**src/rtl/ps2_mouse_tracker.sv**
```systemverilog
// rtl/ps2_mouse_tracker.sv - PS/2 mouse init handshake, stream packet decoder and clamped cursor tracker
module ps2_mouse_tracker #(
  parameter int SCREEN_W       = 640,
  parameter int SCREEN_H       = 480,
  parameter int COORD_W        = 10,
  parameter int INIT_X         = 100,
  parameter int INIT_Y         = 100,
  parameter int TIMEOUT_CYCLES = 2000000,
  parameter int MAX_RETRIES    = 3,
  parameter int SKIP_INIT      = 0
) (
  input  logic               i_clk,
  input  logic               i_rst,
  input  logic               i_rx_done_tick,
  input  logic [7:0]         i_rx_dout,
  input  logic               i_tx_done_tick,
  input  logic               i_tx_idle,
  output logic               o_wr_ps2,
  output logic [7:0]         o_tx_din,
  output logic [COORD_W-1:0] o_cursor_x,
  output logic [COORD_W-1:0] o_cursor_y,
  output logic [2:0]         o_buttons,
  output logic               o_pkt_valid,
  output logic               o_init_done,
  output logic               o_init_fail,
  output logic [7:0]         o_sync_err_count
);
  localparam int CW2 = COORD_W + 2;
  localparam logic signed [CW2-1:0] MAX_X = CW2'(SCREEN_W - 1);
  localparam logic signed [CW2-1:0] MAX_Y = CW2'(SCREEN_H - 1);
  localparam logic [31:0] TIMEOUT   = 32'(TIMEOUT_CYCLES);
  localparam logic [7:0]  RETRY_MAX = 8'(MAX_RETRIES);

  typedef enum logic [3:0] {
    S_WR_FF, S_WAIT_FF, S_ACK1, S_BAT, S_ID, S_WR_F4, S_WAIT_F4, S_ACK2,
    S_PKT0, S_PKT1, S_PKT2, S_UPDATE, S_FAIL
  } state_t;

  state_t             r_state, w_next, w_exp_next;
  logic [31:0]        r_timer;
  logic [7:0]         r_retry;
  logic               r_wr_ps2;
  logic [7:0]         r_tx_din;
  logic [COORD_W-1:0] r_x, r_y;
  logic [2:0]         r_buttons, r_btn_byte;
  logic               r_pkt_valid, r_init_done, r_init_fail;
  logic [7:0]         r_sync_err;
  logic [1:0]         r_ovf, r_sign;
  logic [7:0]         r_b1, r_b2;

  logic               w_timeout, w_wr_req, w_fail, w_err_inc, w_ld0, w_ld1, w_ld2;
  logic [7:0]         w_exp_byte;

  assign w_timeout = (r_timer == TIMEOUT);

  always_comb begin
    w_exp_byte = 8'h00;
    w_exp_next = S_PKT0;
    case (r_state)
      S_ACK1:  begin w_exp_byte = 8'hFA; w_exp_next = S_BAT;   end
      S_BAT:   begin w_exp_byte = 8'hAA; w_exp_next = S_ID;    end
      S_ID:    begin w_exp_byte = 8'h00; w_exp_next = S_WR_F4; end
      S_ACK2:  begin w_exp_byte = 8'hFA; w_exp_next = S_PKT0;  end
      default: ;
    endcase
  end

  always_comb begin
    w_next    = r_state;
    w_wr_req  = 1'b0;
    w_fail    = 1'b0;
    w_err_inc = 1'b0;
    w_ld0     = 1'b0;
    w_ld1     = 1'b0;
    w_ld2     = 1'b0;
    case (r_state)
      S_WR_FF: if (i_tx_idle) begin w_wr_req = 1'b1; w_next = S_WAIT_FF; end
      S_WR_F4: if (i_tx_idle) begin w_wr_req = 1'b1; w_next = S_WAIT_F4; end
      S_WAIT_FF: if (i_tx_done_tick) w_next = S_ACK1; else if (w_timeout) w_fail = 1'b1;
      S_WAIT_F4: if (i_tx_done_tick) w_next = S_ACK2; else if (w_timeout) w_fail = 1'b1;
      S_ACK1, S_BAT, S_ID, S_ACK2: begin
        if (i_rx_done_tick) begin
          if (i_rx_dout == w_exp_byte) w_next = w_exp_next;
          else w_fail = 1'b1;
        end else if (w_timeout) begin
          w_fail = 1'b1;
        end
      end
      S_PKT0: begin
        if (i_rx_done_tick) begin
          if (i_rx_dout[3]) begin w_ld0 = 1'b1; w_next = S_PKT1; end
          else w_err_inc = 1'b1;
        end
      end
      // Byte beats timeout when both land in the same cycle.
      S_PKT1: begin
        if (i_rx_done_tick) begin w_ld1 = 1'b1; w_next = S_PKT2; end
        else if (w_timeout) begin w_err_inc = 1'b1; w_next = S_PKT0; end
      end
      S_PKT2: begin
        if (i_rx_done_tick) begin w_ld2 = 1'b1; w_next = S_UPDATE; end
        else if (w_timeout) begin w_err_inc = 1'b1; w_next = S_PKT0; end
      end
      S_UPDATE: begin
        w_next    = S_PKT0;
        w_err_inc = i_rx_done_tick;
      end
      default: w_next = r_state;
    endcase
    if (w_fail) w_next = (r_retry < RETRY_MAX) ? S_WR_FF : S_FAIL;
  end

  logic signed [8:0]     w_dx9, w_dy9;
  logic signed [CW2-1:0] w_dx, w_dy, w_new_x, w_new_y;
  logic [COORD_W-1:0]    w_cx, w_cy;

  assign w_dx9   = r_ovf[0] ? 9'sd0 : $signed({r_sign[0], r_b1});
  assign w_dy9   = r_ovf[1] ? 9'sd0 : $signed({r_sign[1], r_b2});
  assign w_dx    = {{(CW2-9){w_dx9[8]}}, w_dx9};
  assign w_dy    = {{(CW2-9){w_dy9[8]}}, w_dy9};
  assign w_new_x = $signed({2'b00, r_x}) + w_dx;
  assign w_new_y = $signed({2'b00, r_y}) - w_dy;
  assign w_cx    = w_new_x[CW2-1] ? '0 : (w_new_x > MAX_X) ? COORD_W'(SCREEN_W - 1) : w_new_x[COORD_W-1:0];
  assign w_cy    = w_new_y[CW2-1] ? '0 : (w_new_y > MAX_Y) ? COORD_W'(SCREEN_H - 1) : w_new_y[COORD_W-1:0];

  always_ff @(posedge i_clk) begin
    if (i_rst) begin
      r_state     <= (SKIP_INIT != 0) ? S_PKT0 : S_WR_FF;
      r_timer     <= '0;
      r_retry     <= '0;
      r_wr_ps2    <= 1'b0;
      r_tx_din    <= 8'h00;
      r_x         <= COORD_W'(INIT_X);
      r_y         <= COORD_W'(INIT_Y);
      r_buttons   <= 3'b000;
      r_btn_byte  <= 3'b000;
      r_pkt_valid <= 1'b0;
      r_init_done <= (SKIP_INIT != 0);
      r_init_fail <= 1'b0;
      r_sync_err  <= 8'h00;
      r_ovf       <= 2'b00;
      r_sign      <= 2'b00;
      r_b1        <= 8'h00;
      r_b2        <= 8'h00;
    end else begin
      r_state <= w_next;
      if (w_next != r_state) r_timer <= '0;
      else if (!w_timeout)   r_timer <= r_timer + 32'd1;
      r_wr_ps2 <= w_wr_req;
      r_tx_din <= (w_next == S_WAIT_FF) ? 8'hFF : (w_next == S_WAIT_F4) ? 8'hF4 : 8'h00;
      if (w_fail && (r_retry < RETRY_MAX)) r_retry <= r_retry + 8'd1;
      if (w_next == S_FAIL) r_init_fail <= 1'b1;
      if ((r_state == S_ACK2) && (w_next == S_PKT0)) r_init_done <= 1'b1;
      if (w_err_inc && (r_sync_err != 8'hFF)) r_sync_err <= r_sync_err + 8'd1;
      if (w_ld0) begin
        r_ovf      <= i_rx_dout[7:6];
        r_sign     <= i_rx_dout[5:4];
        r_btn_byte <= i_rx_dout[2:0];
      end
      if (w_ld1) r_b1 <= i_rx_dout;
      if (w_ld2) r_b2 <= i_rx_dout;
      r_pkt_valid <= (r_state == S_UPDATE);
      if (r_state == S_UPDATE) begin
        r_x       <= w_cx;
        r_y       <= w_cy;
        r_buttons <= r_btn_byte;
      end
    end
  end

  assign o_wr_ps2         = r_wr_ps2;
  assign o_tx_din         = r_tx_din;
  assign o_cursor_x       = r_x;
  assign o_cursor_y       = r_y;
  assign o_buttons        = r_buttons;
  assign o_pkt_valid      = r_pkt_valid;
  assign o_init_done      = r_init_done;
  assign o_init_fail      = r_init_fail;
  assign o_sync_err_count = r_sync_err;
endmodule

```
**config.mk**
```make
export PLATFORM = asap7
export DESIGN_NAME = ps2_mouse_tracker
export DESIGN_NICKNAME = d
export VERILOG_FILES = /design/src/rtl/ps2_mouse_tracker.sv
export SDC_FILE = /design/constraint.sdc
export NUM_CORES = 1
export LEC_CHECK = 0
export BUFFER_PORTS_ARGS = -buffer_cell BUFx3_ASAP7_75t_R
export CAP_MARGIN = 20
export CORE_ASPECT_RATIO = 0.7
export CORE_MARGIN = 0.5
export CORE_UTILIZATION = 60
export CORNER = TC
export CTS_BUF_LIST = BUFx2_ASAP7_75t_R BUFx4_ASAP7_75t_R BUFx8_ASAP7_75t_R
export DETAILED_ROUTE_END_ITERATION = 12
export GPL_TIMING_DRIVEN = 0
export PLACE_DENSITY = 0.81
export SLEW_MARGIN = 20
export SYNTH_ARGS = -nofsm -noshare
export SYNTH_HDL_FRONTEND = slang
export SYNTH_SLANG_ARGS = --single-unit
export TNS_END_PERCENT = 50
```
**constraint.sdc**
```tcl
# times in ps, capacitances in fF
create_clock -name i_clk -period 660 [get_ports i_clk]
set_input_delay 66 -clock i_clk [delete_from_list [all_inputs] [get_ports i_clk]]
set_output_delay 66 -clock i_clk [all_outputs]
set_load 1 [all_outputs]
```
==> flow_summary_export.csv, run 1 <==
group,metric,value,unit
timing,max_freq,1670,MHz
synth,syn-cell-area,94.1,sq um
critical_path,crit_type,"reg2reg",
min_path,hold_start,"i_tx_idle",
place,gp_congestion,0.568,
synth,yosys_warnings,1,
grt,grt_max_degree,17,
timing,min_period_over_period,90.7,%
critical_path,rr_worst_depth,16,
critical_path,reg2reg_slack,61,ps
layout,final_util,67.2,%
detailed_routing,vias_per_cell,8.14,
floorplan,die_area,183,sq um
detailed_routing,wl_m4,210,um
grt,grt-ovfl-total,0,
synth,syn-num-nets,764,
critical_path,start_kind,"flip-flop",
clock_network,cts_hold_buf,0,
layout,fill_cells,806,
detailed_routing,drc,0,
critical_path,cp_max_fo,10,
critical_path,critPathSlowestCell,"DFFHQNx1",
place,hpwlAfterDp,1.46,mm
floorplan,initial_core_util,61.5,%
pwr,p_leak,108,nW
clock_network,ctsResizeCount,0,
clock_network,root_buffer,"BUFx4",
pwr,power_density,5160,nW/um^2
timing,hold_viol_final,0,
detailed_routing,drt-m2-wl,775,um
detailed_routing,drt-total-wl,1.92,mm
clock_network,cts_buffer_depth,2,
place,dp.cells,877,
detailed_routing,drtIter0Drc,154,
synth,synth-seq-cells,103,
floorplan,core_area,153,sq um
detailed_routing,routed-via-count,7268,
synth,avgSynthCellArea,0.126,sq um
timing,drv_slew,0,
detailed_routing,firstDrtPassIters,4,
synth,ys_types,41,
clock_network,clock_latency,70,ps
layout,fin_cells,893,
flow_run,cap_violations,0,
synth,synthArstFlopShare,0,%
critical_path,critPathMaxStageDelay,55,ps
critical_path,r2r_end,"o_cursor_x[0]",
grt,first_global_vias,6554,
critical_path,r2r_start,"r_ovf[0]",
timing,tightest_slew,86.7,ps
floorplan,row_count,38,
run_status,status,"completed",
timing,setup_viol,0,
critical_path,worstPathRequired,727,ps
critical_path,critPathCaptureType,"flip-flop",
grt,grt_usage,12.7,%
clock_network,cts_max_level,3,
detailed_routing,route.m3.wl,900,um
min_path,hold_class,"in2reg",
min_path,hold_depth,2,
clock_network,post-cts-setup-buffers,0,
grt,grt_pass1_wl,3.10,mm
critical_path,arrival,665,ps
synth,ys.flop_type,"DFFHQNx1",
detailed_routing,wl_per_cell,2.15,um
timing,max_slew_margin,72.9,%
detailed_routing,ant_nets,0,
timing,layout_min_cycle_time,599,ps
layout,drive_gt1_share,39.0,%
layout,nets,829,
floorplan,die_width,16.0,um
timing,setup-tns-final,0,ps
layout,area_delta_synth_final,9.17,%
critical_path,crit_chain,"BUFx3 -> INVx2 -> BUFx2 -> OR3x1 -> FAx1 -> INVx1 -> FAx1 -> INVx1 -> OR4x1 -> OA22x2 -> MAJx2 -> OR5x1 -> OA211x2 -> BUFx2 -> AO33x2 -> AO32x1",
layout,n_antenna_cell,0,
min_path,holdPathEnd,"o_wr_ps2",
synth,seq_area_frac_synth,31.9,%
clock_network,numCtsBuffers,9,
synth,synth_cells,747,
timing,finClkSkew,5.99,ps
clock_network,path_clk_slew,30,ps
floorplan,die_h,11.5,um
floorplan,io_pins,56,
timing,rsz0062_at_grt,"no",
place,port_buffers,54,
pwr,ir_drop,0.00356,V
clock_network,clkSinkCount,103,
clock_network,cts_tree,"built",
cell families (layout without fill, tap and decap cells):
logic type	Yosys count	in the layout	synth area share [%]
buffers and inverters	119	189	7.13
DFF	103	103	31.9
adders and majority gates	12	12	1.98
AOI/OAI and AO/OA	182	182	23.6
xor gates and xnor gates	40	40	6.82
other	1	1	0.0465
and+or+nand+nor	290	290	28.5
cell usage after synthesis, types with 26 or more instances:
cell      instances  area (sq um)
OA211x2          46          5.37
AO21x1           38          3.32
OR3x1            29          2.54
XNOR2x2          27          4.33
AND2x2           32          2.80
BUFx2            48          3.50
DFFHQNx1        103          30.0
AND4x1           33          3.37
NOR2x1           27          2.36
OA21x2           26          2.65
NAND2x1          70          6.12
INVx1            68          2.97
AND3x1           35          3.06
OR2x2            27          2.36
worst max-delay path: cells and delay by family (launching register included):
kind            cells  cell delay (ps)
buf+inv             6              174
compound gates      4              148
simple gates        3              133
fa+ha+maj           3               81
flops               1               55
sequential cells by signal (all words and copies together), names as in the netlist:
register,count
o_buttons,3
o_init_done,1
r_b1,8
o_init_fail,1
o_sync_err_count,8
r_sign,2
o_wr_ps2,1
r_timer,32
o_pkt_valid,1
r_state,4
r_retry,8
r_ovf,2
r_btn_byte,3
o_cursor_y,9
o_cursor_x,10
r_b2,8
o_tx_din,2
where the power goes:
group | switching, mW | internal [mW]
sequential | 0.0109 | 0.201
combinational | 0.125 | 0.0898
clock | 0.0635 | 0.0394
total | 0.200 | 0.330
through the flow:
| stage | instance area [sq um] | power [mW] | hold WS, ps | worst slack, ps |
|---|---|---|---|---|
| after floorplan | 94.1 | 0.398 | 51.8 | 108 |
| after global placement | 101 | 0.430 | 53.3 | 74.5 |
| after detailed placement | 101 | 0.434 | 53.4 | 71.2 |
| after CTS | 103 | 0.530 | 21.3 | 67.3 |
| after global routing | 103 | 0.545 | 19.2 | 44.2 |
| final | 103 | 0.530 | 23.1 | 61.4 |
final cells by class:
| class | instances | area, sq um | share of cell area, % |
|---|---|---|---|
| buffer | 50 | 3.67 | 3.58 |
| clock buffer | 12 | 1.34 | 1.31 |
| clock inverter | 4 | 0.350 | 0.341 |
| inverter | 69 | 3.03 | 2.95 |
| multi-input combinational | 524 | 57.3 | 55.8 |
| sequential | 103 | 30.0 | 29.2 |
| tap | 76 | 2.22 | 2.16 |
| tie | 1 | 0.0437 | 0.0426 |
| timing repair buffer | 54 | 4.72 | 4.60 |
per-layer routing:
metal  vias to the layer above  global-route usage [%]  share of wire (%)
M1                        2768                       -                  -
M2                        3976                    31.9                 40
M3                         480                    24.4                 47
M4                          44                    3.24                 11
M5                           0                    2.23                1.6
M6                           0                       0                  0
M7                           -                       0                  0
worst max-delay path by stage:
stage / start / end / slack (ps) / cells past startpoint
2_1_floorplan: r_ovf[0] / o_cursor_x[0] / 108 / 16
3_3_place_gp: r_ovf[0] / o_cursor_x[0] / 75 / 16
3_5_place_dp: r_ovf[0] / o_cursor_x[0] / 71 / 16
4_1_cts: r_ovf[0] / o_cursor_x[0] / 67 / 16
5_1_grt: r_ovf[0] / o_cursor_x[0] / 44 / 16
6_report: r_ovf[0] / o_cursor_x[0] / 61 / 16
cell usage in the layout, fill, tap and decap left out, types with 29 or more instances in the layout:
cell type  instances
DFFHQNx1         103
NAND2x1           70
INVx1             68
BUFx3             56
BUFx2             49
OA211x2           46
AO21x1            38
AND3x1            35
AND4x1            33
AND2x2            32
OR3x1             29
Note: power is estimated with default switching activity, not from simulation.
==> inputs of run 2 (changes only) <==
--- a/config.mk
+++ b/config.mk
@@ -8,13 +8,12 @@
 export BUFFER_PORTS_ARGS = -buffer_cell BUFx3_ASAP7_75t_R
 export CAP_MARGIN = 20
 export CORE_ASPECT_RATIO = 0.7
-export CORE_MARGIN = 0.5
-export CORE_UTILIZATION = 60
+export CORE_MARGIN = 1
+export CORE_UTILIZATION = 35
 export CORNER = TC
 export CTS_BUF_LIST = BUFx2_ASAP7_75t_R BUFx4_ASAP7_75t_R BUFx8_ASAP7_75t_R
 export DETAILED_ROUTE_END_ITERATION = 12
 export GPL_TIMING_DRIVEN = 0
-export PLACE_DENSITY = 0.81
 export SLEW_MARGIN = 20
 export SYNTH_ARGS = -nofsm -noshare
 export SYNTH_HDL_FRONTEND = slang
==> flow_summary_export.csv, run 2 (same netlist as run 1, synthesis figures left out) <==
group,metric,value,unit
clock_network,clock_latency,71,ps
layout,n_antenna_cell,0,
floorplan,core_area,264,sq um
flow_run,cap_violations,0,
critical_path,worstPathRequired,727,ps
layout,mostFrequentLayoutCell,"DFFHQNx1",
clock_network,cts_tree,"built",
layout,largest_register_ff_count,32,
layout,drive_gt1_share,39.0,%
detailed_routing,firstDrtPassIters,4,
critical_path,critPathSlowestCell,"DFFHQNx1",
detailed_routing,ant_nets,0,
critical_path,r2r_start,"r_ovf[0]",
critical_path,rr_worst_depth,16,
place,port_buffers,54,
grt,grt-ovfl-total,0,
detailed_routing,wl_per_cell,2.24,um
timing,setup_viol,0,
clock_network,post-cts-setup-buffers,0,
layout,area_delta_synth_final,10.4,%
timing,fin_ws,57.7,ps
detailed_routing,vias_per_cell,7.55,
place,gp_congestion,0.574,
timing,max_freq,1660,MHz
clock_network,ctsResizeCount,0,
timing,max_slew_margin,72.0,%
critical_path,start_kind,"flip-flop",
critical_path,startpoint,"r_ovf[0]",
detailed_routing,routed-via-count,6919,
min_path,hold_depth,2,
timing,min_period_over_period,91.3,%
layout,final_util,39.4,%
timing,drv_slew,0,
timing,finClkSkew,6.63,ps
critical_path,critPathCaptureType,"flip-flop",
layout,nets,829,
clock_network,root_buffer,"BUFx4",
critical_path,crit_family,"buffers and inverters",
critical_path,reg2reg_slack,58,ps
detailed_routing,drt-total-wl,2.06,mm
critical_path,cp_max_fo,10,
critical_path,critPathMaxStageDelay,55,ps
clock_network,numCtsBuffers,9,
detailed_routing,drtIter0Drc,188,
grt,grt_usage,7.33,%
floorplan,die_width,21.6,um
min_path,hold_class,"in2reg",
timing,hold_viol_final,0,
detailed_routing,drc,0,
grt,first_global_vias,6120,
critical_path,crit_cells,16,
floorplan,die_h,15.7,um
critical_path,arrival,670,ps
pwr,power_density,5120,nW/um^2
place,hpwlAfterDp,1.55,mm
grt,grt_max_degree,19,
pwr,ir_drop,0.00230,V
clock_network,clkSinkCount,103,
clock_network,path_clk_slew,32,ps
critical_path,crit_path_end,"o_cursor_x[0]",
layout,largest-register,"r_timer",
critical_path,crit_buf_inv,6,
detailed_routing,drt-m2-wl,1.02,mm
pwr,p_leak,108,nW
run_status,status,"completed",
floorplan,initial_core_util,35.7,%
floorplan,row_count,50,
critical_path,crit_chain,"BUFx3 -> INVx2 -> BUFx2 -> OR3x1 -> FAx1 -> INVx1 -> FAx1 -> INVx1 -> OR4x1 -> OA22x2 -> MAJx2 -> OR5x1 -> OA211x2 -> BUFx2 -> AO33x2 -> AO32x1",
grt,grt_pass1_wl,3.18,mm
critical_path,crit_type,"reg2reg",
critical_path,r2r_end,"o_cursor_x[0]",
clock_network,cts_buffer_depth,2,
clock_network,cts_max_level,3,
floorplan,die_area,339,sq um
timing,setup-tns-final,0,ps
place,dp_slack,70.2,ps
timing,rsz0062_at_grt,"no",
layout,final_cell_mix,"DFFHQNx1, NAND2x1, INVx1, BUFx3, BUFx2",
timing,tightest_slew,89.6,ps
clock_network,cts_hold_buf,0,
layout,fill_cells,1275,
detailed_routing,wl_m4,166,um
timing,layout_min_cycle_time,602,ps
detailed_routing,route.m3.wl,822,um
floorplan,io_pins,56,
-- run 2: cell type report --
| class | instances | area, sq um | share of cell area (%) |
|---|---|---|---|
| Clock inverter | 6 | 1.04 | 0.997 |
| Timing Repair Buffer | 54 | 4.72 | 4.55 |
| Tap cell | 100 | 2.92 | 2.81 |
| Sequential cell | 103 | 30.0 | 28.9 |
| Multi-Input combinational cell | 524 | 57.3 | 55.2 |
| Buffer | 50 | 3.67 | 3.54 |
| Clock buffer | 10 | 1.09 | 1.05 |
| Inverter | 69 | 3.03 | 2.92 |
| Tie cell | 1 | 0.0437 | 0.0421 |
-- run 2: worst min-delay path by stage --
stage,endpoint,startpoint,slack (ps)
5_1_grt,o_wr_ps2,i_tx_idle,18
6_report,o_wr_ps2,i_tx_idle,23
4_1_cts,o_wr_ps2,i_tx_idle,21
3_5_place_dp,r_retry[4],r_retry[4],54
3_3_place_gp,r_retry[2],r_retry[2],54
2_1_floorplan,r_retry[3],r_retry[3],52
-- run 2: per-layer routing --
metal | GRT usage [%] | part of all wire [%]
M5 | 1.29 | 2.0
M7 | 0 | 0
M6 | 0 | 0
M4 | 2.18 | 8.1
M2 | 21.0 | 50
M3 | 11.6 | 40
-- run 2: worst register-to-register path: stages (launching register included) --
cell and delay [ps]:
DFFHQNx1 55, BUFx3 32, INVx2 28, BUFx2 40, OR3x1 38, FAx1 23
INVx1 20, FAx1 24, INVx1 27, OR4x1 45, OA22x2 33, MAJx2 36
OR5x1 51, OA211x2 38, BUFx2 33, AO33x2 49, AO32x1 31
-- run 2: stage by stage --
stage | area (sq um) | hold slack (ps) | cells | power [mW]
6_report | 104 | 23.4 | 917 | 0.532
5_1_grt | 104 | 18.0 | 917 | 0.552
4_1_cts | 104 | 20.5 | 917 | 0.535
3_5_place_dp | 102 | 53.6 | 901 | 0.436
3_3_place_gp | 102 | 53.9 | 901 | 0.436
2_1_floorplan | 94.1 | 51.8 | 747 | 0.398
-- run 2: report_power, final --
group / switching (mW) / internal (mW) / total [mW]
clock network: 0.0693 / 0.0358 / 0.105
logic: 0.125 / 0.0898 / 0.215
registers: 0.0110 / 0.201 / 0.212
total: 0.205 / 0.327 / 0.532
==> inputs of run 3 (changes only) <==
--- a/config.mk
+++ b/config.mk
@@ -5,6 +5,7 @@
 export SDC_FILE = /design/constraint.sdc
 export NUM_CORES = 1
 export LEC_CHECK = 0
+export ABC_AREA = 1
 export BUFFER_PORTS_ARGS = -buffer_cell BUFx3_ASAP7_75t_R
 export CAP_MARGIN = 20
 export CORE_ASPECT_RATIO = 0.7
==> flow_summary_export.csv, run 3 <==
group,metric,value,unit
critical_path,crit_chain,"BUFx2 -> INVx1 -> NOR2x1 -> NAND2x1 -> INVx1 -> FAx1 -> OAI21x1 -> AOI21x1 -> AOI21x1 -> OAI21x1 -> NOR2x1 -> NOR2x1 -> INVx1 -> AO21x1 -> AOI21x1",
grt,grt_usage,6.78,%
synth,synth.top_cells.by_count,"INVx1, NAND2x1, DFFHQNx1, NOR2x1, AOI21x1",
floorplan,die_h,16.6,um
layout,fin_cells,1053,
layout,final_util,38.9,%
critical_path,crit_type,"reg2reg",
pwr,ir_drop,0.00117,V
layout,fill_cells,1501,
pwr,p_leak,114,nW
layout,final_cell_mix,"INVx1, NAND2x1, DFFHQNx1, NOR2x1, BUFx3",
place,placed_area,114,sq um
detailed_routing,firstDrtPassIters,3,
synth,yosys_warnings,1,
synth,synth.most_common_cell,"INVx1",
clock_network,root_buffer,"BUFx4",
synth,ys.flop_type,"DFFHQNx1",
pwr,power.switching,0.130,mW
critical_path,critPathSlowestCell,"DFFHQNx1",
clock_network,cts_max_level,3,
pwr,clkPwrFrac,26.2,%
detailed_routing,vias_per_cell,6.73,
layout,final_cell_area,115,sq um
clock_network,cts_tree,"built",
critical_path,start_kind,"flip-flop",
synth,synth_top_area_share,28.3,%
place,gp_congestion,0.576,
flow_run,cap_violations,0,
detailed_routing,drtIter0Drc,124,
timing,drv_slew,0,
critical_path,r2r_start,"r_ovf[1]",
timing,max_slew_margin,63.9,%
synth,synthArstFlopShare,0,%
place,hpwlAfterDp,1.64,mm
grt,first_global_vias,6335,
critical_path,startpoint,"r_ovf[1]",
layout,drive_gt1_share,27.9,%
detailed_routing,ant_nets,0,
timing,layout_min_cycle_time,483,ps
floorplan,core_area,297,sq um
timing,max_freq,2070,MHz
synth,ys_types,34,
pwr,p_int,0.260,mW
run_status,status,"completed",
clock_network,clock_latency,70,ps
synth,synth_cells,881,
grt,grt-ovfl-total,0,
layout,n_antenna_cell,0,
floorplan,die_area,378,sq um
clock_network,path_clk_slew,29,ps
pwr,p_comb_share,24.9,%
synth,synth-seq-cells,103,
pwr,sw_frac_of_total,33.4,%
floorplan,io_pins,56,
critical_path,cp_max_fo,9,
timing,hold_viol_final,0,
place,dp_slack,181,ps
clock_network,cts_hold_buf,0,
critical_path,crit_path_end,"o_cursor_y[8]",
layout,area_delta_synth_final,8.75,%
timing,setup_viol,0,
clock_network,numCtsBuffers,9,
min_path,hold_class,"in2reg",
pwr,seqPwrFrac,48.9,%
grt,grt_max_degree,16,
critical_path,reg2reg_slack,177,ps
place,port_buffers,52,
clock_network,clkSinkCount,103,
synth,syn-num-nets,898,
layout,mostFrequentLayoutCell,"INVx1",
synth,synth_area_leaders,"DFFHQNx1, NAND2x1, NOR2x1, INVx1, AOI21x1",
grt,grt_pass1_wl,3.28,mm
layout,largest-register,"r_timer",
critical_path,critPathMaxStageDelay,52,ps
synth,avgSynthCellArea,0.120,sq um
detailed_routing,drc,0,
critical_path,arrival,539,ps
synth,seq_area_frac_synth,28.3,%
floorplan,row_count,53,
layout,nets,961,
pwr,power_density,3390,nW/um^2
timing,rsz0062_at_grt,"no",
critical_path,r2r_end,"o_cursor_y[8]",
critical_path,worstPathRequired,716,ps
timing,finClkSkew,5.50,ps
synth,syn-cell-area,106,sq um
place,dp.cells,1039,
clock_network,post-cts-setup-buffers,0,
detailed_routing,routed-via-count,7091,
layout,largest_register_ff_count,32,
synth,yosys.area.top_type,"DFFHQNx1",
timing,min_period_over_period,73.2,%
clock_network,cts_buffer_depth,2,
timing,setup-tns-final,0,ps
critical_path,critPathCaptureType,"flip-flop",
clock_network,ctsResizeCount,0,
floorplan,initial_core_util,35.7,%
detailed_routing,drt-total-wl,2.05,mm
detailed_routing,wl_per_cell,1.95,um
floorplan,die_width,22.8,um
timing,tightest_slew,115,ps
critical_path,rr_worst_depth,15,
timing,fin_ws,177,ps
==> run 3: layout make-up <==
class                   count  area (sq um)  share of cell area (%)
plain buffers              36          3.37                    2.92
clock buffers              12          1.44                    1.25
clock inverters             2         0.190                   0.164
inverters                 150          6.69                    5.80
multi-input cells         591          65.9                    57.1
flip-flops and latches    103          30.0                    26.1
well taps                 106          3.09                    2.68
tie cells                   1        0.0437                  0.0379
repair buffers             52          4.55                    3.95
==> run 3: kinds of logic (layout without fill, tap and decap cells) <==
| group | after synthesis | in the layout | synth area share [%] |
|---|---|---|---|
| flops | 103 | 103 | 28.3 |
| fa+ha+maj | 4 | 4 | 0.770 |
| buf+inv | 186 | 252 | 9.49 |
| simple gates | 344 | 344 | 34.5 |
| other cells | 1 | 1 | 0.0413 |
| xor+xnor | 43 | 43 | 6.51 |
| compound gates | 200 | 200 | 20.4 |
==> run 3: power groups by stage <==
stage	sequential [mW]	clock, mW	combinational, mW
detailed placement	0.199	0	0.0982
global placement	0.199	0	0.0981
CTS	0.191	0.105	0.0984
floorplan	0.199	0	0.0827
global route	0.191	0.111	0.103
finish	0.191	0.102	0.0973
==> run 3: metal layers <==
layer  global-route usage [%]  routed length, um  up-vias
M3                       10.5                801      274
M1                          -                  -     2887
M7                          0                  0        -
M6                          0                  0        0
M4                       2.39                141       41
M5                       1.34                 40        0
M2                       19.3               1070     3889
==> run 3: worst min path at each step <==
stage	startpoint	end	slack, ps	cells past startpoint
after floorplan	r_retry[1]	r_retry[1]	51	1
after global placement	r_retry[1]	r_retry[1]	53	1
after detailed placement	r_retry[1]	r_retry[1]	53	1
after CTS	i_rx_dout[2]	r_b2[2]	13	2
after global routing	i_rx_dout[2]	r_b2[2]	10	2
final	i_rx_dout[7]	r_b2[7]	18	2
==> run 3: per-stage QoR <==
step	total power, mW	hold slack, ps
2_1_floorplan	0.281	50.8
3_3_place_gp	0.297	52.6
3_5_place_dp	0.297	52.7
4_1_cts	0.394	12.7
5_1_grt	0.405	10.2
6_report	0.390	18.1
==> run 3: worst max-delay path, delay by kind of cell, from the launching register on <==
| family | cells | cell delay, ps |
|---|---|---|
| compound gates | 6 | 124 |
| fa+ha+maj | 1 | 36 |
| buf+inv | 4 | 124 |
| flops | 1 | 52 |
| simple gates | 4 | 132 |
